<file path="src/rtl/cnn_result_reader.sv">
// Result memory readout engine: walks every kernel bank in address order and streams
// the words through a 2-entry elastic buffer on a valid/ready interface.
module cnn_result_reader #(
    parameter int N      = 4,
    parameter int LEN    = 16,
    parameter int DATA_W = 16,
    parameter int KW     = (N > 1) ? $clog2(N) : 1,
    parameter int AW     = (LEN > 1) ? $clog2(LEN) : 1
) (
    input  logic              clk,
    input  logic              rst,
    input  logic              start,
    output logic              rd_en,
    output logic [KW-1:0]     rd_kernel,
    output logic [AW-1:0]     rd_addr,
    input  logic [DATA_W-1:0] rd_data,
    output logic [DATA_W-1:0] out_data,
    output logic [KW-1:0]     out_kernel,
    output logic              out_valid,
    input  logic              out_ready,
    output logic              out_last,
    output logic              out_end,
    output logic              busy,
    output logic              done
);

    typedef enum logic [1:0] {IDLE, READ, DRAIN, DONE} state_t;

    localparam logic [AW-1:0] LAST_ADDR   = AW'(LEN - 1);
    localparam logic [KW-1:0] LAST_KERNEL = KW'(N - 1);

    state_t                   r_state;
    logic [KW-1:0]            r_kernel;
    logic [AW-1:0]            r_addr;

    logic                     r_inflight;
    logic [KW-1:0]            r_tagKernel;
    logic                     r_tagLast;
    logic                     r_tagEnd;

    logic [1:0][DATA_W-1:0]   r_bufData;
    logic [1:0][KW-1:0]       r_bufKernel;
    logic [1:0]               r_bufLast;
    logic [1:0]               r_bufEnd;
    logic                     r_rdPtr;
    logic                     r_wrPtr;
    logic [1:0]               r_count;

    logic                     w_pop;
    logic                     w_push;
    logic [2:0]               w_level;
    logic                     w_atLastAddr;
    logic                     w_atLastKernel;

    assign w_pop          = out_valid & out_ready;
    assign w_push         = r_inflight;
    assign w_atLastAddr   = (r_addr == LAST_ADDR);
    assign w_atLastKernel = (r_kernel == LAST_KERNEL);

    // Words already buffered or in flight, minus the one leaving now, must leave room for one more.
    assign w_level = {1'b0, r_count} + {2'b00, r_inflight} - {2'b00, w_pop};

    assign rd_en     = (r_state == READ) && (w_level < 3'd2);
    assign rd_kernel = r_kernel;
    assign rd_addr   = r_addr;
    assign busy      = (r_state == READ) || (r_state == DRAIN);
    assign done      = (r_state == DONE);

    assign out_valid  = (r_count != 2'd0);
    assign out_data   = r_bufData[r_rdPtr];
    assign out_kernel = r_bufKernel[r_rdPtr];
    assign out_last   = r_bufLast[r_rdPtr];
    assign out_end    = r_bufEnd[r_rdPtr];

    always_ff @(posedge clk or negedge rst) begin
        if (!rst) begin
            r_state  <= IDLE;
            r_kernel <= '0;
            r_addr   <= '0;
        end else begin
            case (r_state)
                IDLE: begin
                    if (start) begin
                        r_state  <= READ;
                        r_kernel <= '0;
                        r_addr   <= '0;
                    end
                end
                READ: begin
                    if (rd_en) begin
                        if (w_atLastAddr) begin
                            r_addr <= '0;
                            if (w_atLastKernel) begin
                                r_kernel <= '0;
                                r_state  <= DRAIN;
                            end else begin
                                r_kernel <= r_kernel + KW'(1);
                            end
                        end else begin
                            r_addr <= r_addr + AW'(1);
                        end
                    end
                end
                DRAIN: begin
                    if ((r_count == 2'd0) && !r_inflight) begin
                        r_state <= DONE;
                    end
                end
                DONE: begin
                    r_state <= IDLE;
                end
                default: begin
                    r_state <= IDLE;
                end
            endcase
        end
    end

    // Tags travel with the read so they line up with rd_data one cycle later.
    always_ff @(posedge clk or negedge rst) begin
        if (!rst) begin
            r_inflight  <= 1'b0;
            r_tagKernel <= '0;
            r_tagLast   <= 1'b0;
            r_tagEnd    <= 1'b0;
        end else begin
            r_inflight <= rd_en;
            if (rd_en) begin
                r_tagKernel <= r_kernel;
                r_tagLast   <= w_atLastAddr;
                r_tagEnd    <= w_atLastAddr && w_atLastKernel;
            end
        end
    end

    always_ff @(posedge clk or negedge rst) begin
        if (!rst) begin
            r_bufData   <= '0;
            r_bufKernel <= '0;
            r_bufLast   <= '0;
            r_bufEnd    <= '0;
            r_rdPtr     <= 1'b0;
            r_wrPtr     <= 1'b0;
            r_count     <= 2'd0;
        end else begin
            if (w_push) begin
                r_bufData[r_wrPtr]   <= rd_data;
                r_bufKernel[r_wrPtr] <= r_tagKernel;
                r_bufLast[r_wrPtr]   <= r_tagLast;
                r_bufEnd[r_wrPtr]    <= r_tagEnd;
                r_wrPtr              <= ~r_wrPtr;
            end
            if (w_pop) begin
                r_rdPtr <= ~r_rdPtr;
            end
            r_count <= r_count + {1'b0, w_push} - {1'b0, w_pop};
        end
    end

endmodule

</file>
<file path="config.mk">
export PLATFORM = asap7
export DESIGN_NAME = cnn_result_reader
export DESIGN_NICKNAME = d
export VERILOG_FILES = /design/src/rtl/cnn_result_reader.sv
export SDC_FILE = /design/constraint.sdc
export NUM_CORES = 1
export LEC_CHECK = 0
export BUFFER_PORTS_ARGS = -buffer_cell BUFx4_ASAP7_75t_R
export CORE_ASPECT_RATIO = 1.75
export CORE_UTILIZATION = 45
export CORNER = TC
export CTS_CLUSTER_DIAMETER = 10
export DETAILED_ROUTE_END_ITERATION = 7
export PLACE_DENSITY = 0.67
export SLEW_MARGIN = 20
export SYNTH_ARGS = -nofsm -noshare
export SYNTH_HDL_FRONTEND = slang
export SYNTH_SLANG_ARGS = --single-unit
</file>
<file path="constraint.sdc">
# times in ps, capacitances in fF
create_clock -name clk -period 290 [get_ports clk]
set_input_delay 43.5 -clock clk [delete_from_list [all_inputs] [get_ports clk]]
set_output_delay 43.5 -clock clk [all_outputs]
set_load 3 [all_outputs]
</file>
==> out/metrics.yaml, run 1 <==
critical_path_buf_inv_count: 3
crit_path_max_incr_delay_ps: 70
start_kind: "flip-flop"
fmax_ghz: 3.44
firstDrtPassIters: 4
grt_pass1_wl_mm: 1.24
hold_viol_final: 0
yosysTopAreaCell: "DFFASRHQNx1"
syn_area_um2: 41.3
worstPathArrival_ps: 247
grt.overflow.total: 0
grt.total_usage: 0.0716
cts_tree: "built"
drt-total-wl_um: 775
worstMarginPinSlew_ps: 149
drc: 0
area_delta_synth_final_pct: 33.2
stdcell_area_um2: 55.1
fin_crit_ps: 291
clock-sinks: 57
die_h_um: 14.7
dieArea_um2: 136
r2r_slack_ps: 21
fill_cells: 513
cts-htree-levels: 3
dp.cells: 473
path_cells: "BUFx6f -> BUFx12f -> NAND2x1 -> OA21x2 -> BUFx4"
dpl.hpwl_um: 516
end_kind: "output port"
avgSynthCellArea_um2: 0.146
stdcell_count: 500
path_delay_family: "buffers and inverters"
ioPinCount: 50
syn_inst: 283
clkTransAtPathRegs_ps: 19
fin_util: 0.617
grt_pass1_vias: 2786
cp.required_ps: 247
skew_ps: 3.26
gp_routability_congestion: 0.534
rsz0062_at_grt: "true"
grt_max_degree: 58
critical-path-slowest-cell: "DFFASRHQNx1"
p_leak_nw: 37.9
final_cell_mix: "DFFASRHQNx1 (57), TIEHIx1 (57), BUFx4 (42)"
synth.top_cell.area_share: 0.523
ys_ff_latch: 57
cts-root-buf: "BUFx4"
cap_violations: 0
worstPathMaxFanout: 19
period_share: 1.00
timing.slew.headroom: 0.536
worst_slack_ps: -0.867
r2r-end: "rd_addr[3]$_DFFE_PN0P_"
synth_cell_types: 23
num_antenna_cells: 0
die_x_um: 9.24
place_ws_ps: 23.9
worstRegToRegCells: 6
violations: "setup timing"
vias: 2852
ir_worst_vdd_uv: 5540
setup_violations: 2
drive_gt1_frac: 0.319
whs_ps: 3.67
status: "finished with violations"
clkLatencyLatePin_ps: 60
start_util: 0.463
cts_hold_buf: 0
wl_per_cell_um: 1.55
powerDensity_nw_per_um2: 27500
yosysWarnings: 1
drv_slew: 0
path_class: "reg -> out"
clockBufferDepth: 2
yosys-top-cells-area: "DFFASRHQNx1 (52%), OA21x2 (8.4%), NOR2x1 (7.8%), AO21x1 (7.6%), NAND2x1 (6.1%)"
port_buffers: 49
placed_area_um2: 51.2
hp-class: "in -> async"
cts_buffers: 9
antenna_left: 0
drt-initial-drc-count: 37
core_um2: 89.2
rows: 46
final_nets: 423
r2r_start: "r_count[1]$_DFF_PN0_"
ys_seq_area_frac: 0.523
via_per_inst: 5.70
[flip-flops by register name (all words and copies together), names as in the netlist]
signal       count
r_inflight       1
r_state          2
r_bufEnd         2
r_bufLast        2
r_rdPtr          1
rd_kernel        2
r_tagKernel      2
r_count          2
rd_addr          4
r_bufData       32
r_bufKernel      4
r_tagEnd         1
r_wrPtr          1
r_tagLast        1
[metal layers]
layer	vias up	GRT usage	wire length (um)
M2	1580	0.124	252
M3	134	0.162	425
M4	41	0.0212	52
M1	1097	-	-
M5	0	0.0412	45
M7	-	0	0
M6	0	0	0
[area by class of cell]
type	count	area, um^2	area share
timing repair buffer	67	7.65	0.139
clock buffer	16	2.03	0.0368
sequential	57	21.6	0.392
tap	92	2.68	0.0487
tie	57	2.49	0.0453
multi-input combinational	179	17.1	0.311
inverter	32	1.47	0.0267
[power breakdown]
group / internal (W) / leakage (nW) / switching, W
clock: 0.000128 / 2.61 / 0.0000806
sequential: 0.000373 / 9.63 / 0.0000922
combinational: 0.000451 / 25.6 / 0.000392
total: 0.000952 / 37.9 / 0.000564
[logic make-up after synthesis]
| family | after synthesis | share of synthesized area |
|---|---|---|
| other cells | 1 | 0.00106 |
| buf+inv | 46 | 0.0621 |
| flops | 57 | 0.523 |
| compound gates | 84 | 0.201 |
| xor+xnor | 5 | 0.0194 |
| simple gates | 90 | 0.194 |
[worst register-to-register path, stage delays in order (launching register included)]
cell,delay [ps]
DFFASRHQNx1,77
OA21x2,29
AO21x2,30
BUFx3,25
AOI21x1,32
AOI211x1,34
AOI21x1,22
[timing repair]
action                                  in CTS  in global routing
resized for setup                            4                 26
gates cloned                                 0                  3
setup buffers                                4                  4
endpoints found under the setup margin      20                 16
pin swaps                                    1                  1
[cells in the mapped netlist, drive strengths merged]
cell        n
DFFASRHQN  57
BUF        14
AO21       37
OR5         2
OR3         5
OA21       34
OAI21       4
TIEHI       1
OR2         1
AOI211      1
AND2        4
NOR2       37
AOI21       8
INV        32
NAND2      30
XNOR2       3
AND3        9
OR4         2
XOR2        2
[worst max path at each step]
stage,to,startpoint,depth (start not counted)
after floorplan,rd_addr[2]$_DFFE_PN0P_,r_state[0]$_DFFE_PN0P_,5
after global placement,rd_en,r_count[1]$_DFF_PN0_,5
after detailed placement,rd_en,r_count[1]$_DFF_PN0_,5
after CTS,rd_en,r_count[1]$_DFF_PN0_,5
after global routing,rd_en,r_count[1]$_DFF_PN0_,5
final,out_data[2],r_rdPtr$_DFFE_PN0P_,5
[metrics by stage]
stage,setup TNS [ps],total power (W)
final,-1.52,0.00152
after global routing,-25.8,0.00157
after CTS,-3.83,0.00146
after detailed placement,0,0.00123
after global placement,0,0.00123
after floorplan,0,0.00104
(Power assumes the default switching activity.)
==> run 2, diff against run 1 <==
--- a/config.mk
+++ b/config.mk
@@ -11,7 +11,7 @@
 export CORNER = TC
 export CTS_CLUSTER_DIAMETER = 10
 export DETAILED_ROUTE_END_ITERATION = 7
-export PLACE_DENSITY = 0.67
+export PLACE_DENSITY = 0.77
 export SLEW_MARGIN = 20
 export SYNTH_ARGS = -nofsm -noshare
 export SYNTH_HDL_FRONTEND = slang
==> constraint.sdc (replaced) <==
# times in ps, capacitances in fF
create_clock -name clk -period 310 [get_ports clk]
set_input_delay 46.5 -clock clk [delete_from_list [all_inputs] [get_ports clk]]
set_output_delay 46.5 -clock clk [all_outputs]
set_load 3 [all_outputs]
==> out/metrics.yaml, run 2 (synthesis results as in run 1) <==
path_cells: "OA21x2 -> AO21x2 -> NAND2x2 -> INVx6 -> BUFx6f"
p_leak_nw: 36.0  # -5.1%
drc: 0  # unchanged
setup_tns_ps: 0  # +1.52 ps
skew_ps: 3.42  # +0.157 ps
area_delta_synth_final_pct: 30.1
antenna_left: 0  # unchanged
fill_cells: 481  # -6.2%
grt_pass1_vias: 2766  # -0.72%
via_per_inst: 5.63  # -1.4%
port_buffers: 49  # unchanged
highest_layer: "M5"
top_register: "r_bufData"
timing.slew.headroom: 0.500  # -0.0355
power_switching_w: 0.000516  # -8.6%
setup_violations: 0  # -2
hp-class: "in -> async"
cts-root-buf: "BUFx4"
placed_area_um2: 51.2  # about the same
worstPathArrival_ps: 254  # +7 ps
place_ws_ps: 38.2  # +14.3 ps
wl_m3_um: 401  # -5.6%
worst_slack_ps: 9.53  # +10.4 ps
worstPathMaxFanout: 6  # -13
final_cell_mix: "BUFx4 (57), DFFASRHQNx1 (57), TIEHIx1 (57)"
grt.total_usage: 0.0714  # -0.000233
core_um2: 89.2  # unchanged
clockBufferDepth: 2  # unchanged
drt-initial-drc-count: 43  # +16%
internal_power_w: 0.000833  # -13%
seqPwrFrac: 0.325  # +0.018
power_w: 0.00135  # -11%
stdcell_area_um2: 53.8  # -2.4%
worstMarginPinSlew_ps: 160  # +11.4 ps
drt-total-wl_um: 734  # -5.3%
grt_max_degree: 58  # unchanged
fin_crit_ps: 300
clkPwrFrac: 0.132  # -0.006
largest_register_ffs: 32  # unchanged
fmax_ghz: 3.33
cts_tree: "built"
vias: 2802  # -1.8%
stdcell_count: 498  # -0.40%
firstDrtPassIters: 3  # -1
routedLengthm2_um: 247  # -2.0%
critical-path-slowest-cell: "DFFASRHQNx1"
period_share: 0.969
num_antenna_cells: 0  # unchanged
r2r_start: "r_inflight$_DFF_PN0_"
p_sw_frac: 0.382  # +0.0104
cts_hold_buf: 0  # unchanged
cap_violations: 0  # unchanged
clock-sinks: 57  # unchanged
drive_gt1_frac: 0.315  # -0.00336
grt.overflow.total: 0  # unchanged
hold_viol_final: 0  # unchanged
powerDensity_nw_per_um2: 25100  # -8.9%
rows: 46  # unchanged
path_class: "reg -> out"
status: "finished, final reports clean"
dr_wl_m4_um: 55  # +5.8%
r2r_slack_ps: 45  # +24 ps
start_kind: "flip-flop"
worstRegToRegCells: 6  # unchanged
end_kind: "output port"
clkLatencyLatePin_ps: 60  # about the same
wl_per_cell_um: 1.47  # -4.9%
die_x_um: 9.24  # unchanged
dieArea_um2: 136  # unchanged
r2r-end: "rd_addr[3]$_DFFE_PN0P_"
ir_worst_vdd_uv: 6500  # +17%
die_h_um: 14.7  # unchanged
comb_power_share: 0.543  # -0.013
clkTransAtPathRegs_ps: 20  # about the same
cts-htree-levels: 3  # unchanged
final_nets: 421  # -0.47%
ioPinCount: 50  # unchanged
rsz0062_at_grt: "false"
cp.required_ps: 264  # +17 ps
dpl.hpwl_um: 519  # +0.45%
start_util: 0.463  # unchanged
gp_routability_congestion: 0.570  # +6.8%
drv_slew: 0  # unchanged
crit_path_max_incr_delay_ps: 72  # +2 ps
grt_pass1_wl_mm: 1.23  # -0.89%
dp.cells: 474  # +0.21%
cts_buffers: 9  # unchanged
run 2: metrics by stage:
stage	utilization	hold slack, ps
2_1_floorplan	-	25.3
6_report	0.603	1.02
3_5_place_dp	0.574	59.1
5_1_grt	0.603	7.14
3_3_place_gp	0.574	58.5
4_1_cts	0.599	9.51
run 2: metal layers:
| metal | up-vias | track usage |
|---|---|---|
| M1 | 1093 | - |
| M2 | 1536 | 0.133 |
| M3 | 139 | 0.157 |
| M4 | 34 | 0.0257 |
| M5 | 0 | 0.0316 |
| M6 | 0 | 0 |
| M7 | - | 0 |
run 2: cell type report:
type                       count  area [um^2]  share of cell area
sequential                    57         21.6               0.402
multi-input combinational    179         17.1               0.318
timing repair buffer          65         6.56               0.122
tap                           92         2.68              0.0499
tie                           57         2.49              0.0464
clock buffer                  13         1.57              0.0293
inverter                      32         1.47              0.0274
clock inverter                 3        0.248             0.00461
run 2: how the worst max path moves through the flow:
stage,startpoint,end,depth (start not counted)
after floorplan,r_state[0]$_DFFE_PN0P_,rd_addr[2]$_DFFE_PN0P_,5
after global placement,r_count[1]$_DFF_PN0_,rd_en,5
after detailed placement,r_count[1]$_DFF_PN0_,rd_en,5
after CTS,r_count[1]$_DFF_PN0_,rd_en,5
after global routing,r_inflight$_DFF_PN0_,rd_en,5
final,r_inflight$_DFF_PN0_,rd_en,5
run 2: worst max-delay path, delay by kind of cell (launching register included):
kind                   cells  cell delay (ps)
flip-flops                 1               72
AO/OA/AOI/OAI              2               67
buffers and inverters      2               28
AND/OR/NAND/NOR            1               25
run 2: repair_timing:
action / CTS / global route
resized for setup: 0 / 2
pin swaps: 1 / 2
setup buffers: 5 / 3
setup endpoints to repair: 1 / 1
run 2: power by group through the flow:
stage / Sequential, W / Clock, W / Combinational, W
global placement: 0.000442 / 0 / 0.000704
floorplan: 0.000431 / 0 / 0.000540
global route: 0.000445 / 0.000188 / 0.000768
CTS: 0.000438 / 0.000181 / 0.000728
detailed placement: 0.000445 / 0 / 0.000710
finish: 0.000438 / 0.000178 / 0.000733
==> run 3, diff against run 2 <==
--- a/config.mk
+++ b/config.mk
@@ -7,6 +7,7 @@
 export LEC_CHECK = 0
 export BUFFER_PORTS_ARGS = -buffer_cell BUFx4_ASAP7_75t_R
 export CORE_ASPECT_RATIO = 1.75
+export CORE_MARGIN = 1.5
 export CORE_UTILIZATION = 45
 export CORNER = TC
 export CTS_CLUSTER_DIAMETER = 10
==> out/metrics.yaml, run 3 (synthesis results as in run 1) <==
worstRegToRegCells: 7  # +1
rsz0062_at_grt: "false"
top_register: "r_bufData"
start_kind: "flip-flop"
dieArea_um2: 161  # +18%
drc: 0  # unchanged
ir_worst_vdd_uv: 4540  # -30%
r2r_slack_ps: 30  # -15 ps
worstPathMaxFanout: 20  # +14
power_w: 0.00131  # -3.3%
worst-path-stages: 4  # -1
grt_pass1_wl_mm: 1.22  # -0.49%
cts-root-buf: "BUFx4"
hp-class: "in -> async"
drv_slew: 0  # unchanged
path_cells: "BUFx3 -> NAND2x1 -> OA21x2 -> BUFx4"
fill_cells: 498  # +3.5%
firstDrtPassIters: 2  # -1
drt-total-wl_um: 760  # +3.5%
p_leak_nw: 34.4  # -4.3%
timing.slew.headroom: 0.544  # +0.0441
grt_max_degree: 58  # unchanged
clkTransAtPathRegs_ps: 19  # about the same
ioPinCount: 50  # unchanged
clkLatencyLatePin_ps: 60  # about the same
status: "finished, final reports clean"
die_x_um: 10.2  # +11%
dpl.hpwl_um: 548  # +5.6%
vias: 2796  # -0.21%
worstMarginPinSlew_ps: 146  # -14.1 ps
worstPathArrival_ps: 253  # about the same
grt.total_usage: 0.0607  # -0.0107
core_um2: 89.2  # unchanged
largest_register_ffs: 32  # unchanged
end_kind: "output port"
wl_m3_um: 409  # +2.0%
drt-initial-drc-count: 30  # -30%
critical_path_buf_inv_count: 2  # unchanged
clockBufferDepth: 2  # unchanged
routedLengthm2_um: 265  # +7.3%
num_antenna_cells: 0  # unchanged
via_per_inst: 5.72  # +1.6%
powerDensity_nw_per_um2: 24700  # -1.4%
start_util: 0.463  # unchanged
final_nets: 415  # -1.4%
rows: 46  # unchanged
fin_crit_ps: 300  # -0.688 ps
hold_viol_final: 0  # unchanged
port_buffers: 49  # unchanged
cts_tree: "built"
fmax_ghz: 3.34  # +0.23%
path_delay_family: "buffers and inverters"
drive_gt1_frac: 0.300  # -0.0155
final_cell_mix: "BUFx4 (58), DFFASRHQNx1 (57), TIEHIx1 (57)"
setup_tns_ps: 0  # unchanged
gp_routability_congestion: 0.553  # -3.0%
r2r_start: "r_count[1]$_DFF_PN0_"
area_delta_synth_final_pct: 27.6
clock-sinks: 57  # unchanged
skew_ps: 3.34  # -0.0767 ps
cp.required_ps: 264  # about the same
cts_buffers: 9  # unchanged
dr_wl_m4_um: 58  # +5.5%
wl_per_cell_um: 1.55  # +5.4%
r2r-end: "rd_addr[3]$_DFFE_PN0P_"
setup_violations: 0  # unchanged
cap_violations: 0  # unchanged
antenna_left: 0  # unchanged
cts_resized: 0  # unchanged
final_common_cell: "BUFx4"
critical-path-slowest-cell: "DFFASRHQNx1"
grt.overflow.total: 0  # unchanged
die_h_um: 15.7  # +6.8%
grt_pass1_vias: 2600  # -6.0%
period_share: 0.967  # -0.00222
path_class: "reg -> out"
cts-htree-levels: 3  # unchanged
crit_path_max_incr_delay_ps: 70  # -2 ps
## run 3: routing by layer
| metal | track usage | vias to the layer above | part of all wire |
|---|---|---|---|
| M1 | - | 1078 | - |
| M2 | 0.117 | 1554 | 0.35 |
| M3 | 0.127 | 129 | 0.54 |
| M4 | 0.0265 | 35 | 0.076 |
| M5 | 0.0239 | 0 | 0.036 |
| M6 | 0 | 0 | 0 |
| M7 | 0 | - | 0 |
## run 3: worst reg2reg max path: cells and delay by family (launching register included)
kind	cells	stage delay (ps)
flops	1	70
buf+inv	2	42
compound gates	5	148
## run 3: through the flow
step	hold slack [ps]	instance area (um^2)	utilization	setup slack [ps]	std cells
after CTS	11.2	52.6	0.589	2.90	487
after detailed placement	59.2	50.9	0.570	40.5	471
after global placement	58.9	50.9	0.570	44.5	471
final	6.02	52.8	0.591	10.2	489
after global routing	6.09	52.8	0.591	0.137	489
after floorplan	25.3	43.8	-	61.7	339
## run 3: power breakdown
part	internal, W	switching [W]	total [W]
combinational	0.000372	0.000342	0.000714
sequential	0.000350	0.0000894	0.000439
clock	0.0000823	0.0000702	0.000152
total	0.000804	0.000501	0.00131
## run 3: cell type report
type	count	area, um^2	share of cell area
Clock buffer	13	1.44	0.0274
Inverter	32	1.47	0.0279
Multi-Input combinational cell	179	17.1	0.324
Sequential cell	57	21.6	0.410
Tap cell	92	2.68	0.0509
Tie cell	57	2.49	0.0473
Timing Repair Buffer	59	5.93	0.112
## run 3: how the worst max path moves through the flow
stage / from / end / slack (ps)
6_report: r_rdPtr$_DFFE_PN0P_ / out_data[1] / 10
4_1_cts: r_inflight$_DFF_PN0_ / rd_en / 3
3_5_place_dp: r_count[1]$_DFF_PN0_ / rd_en / 41
2_1_floorplan: r_state[0]$_DFFE_PN0P_ / rd_addr[2]$_DFFE_PN0P_ / 62
5_1_grt: r_rdPtr$_DFFE_PN0P_ / out_kernel[0] / 0.1
3_3_place_gp: r_count[1]$_DFF_PN0_ / rd_en / 44
## run 3: timing repair
action | 4_1_cts | 5_1_grt
pin swaps | 1 | 1
hold buffers | 0 | 0
setup buffers | 3 | 2
setup endpoints to repair | 1 | 1
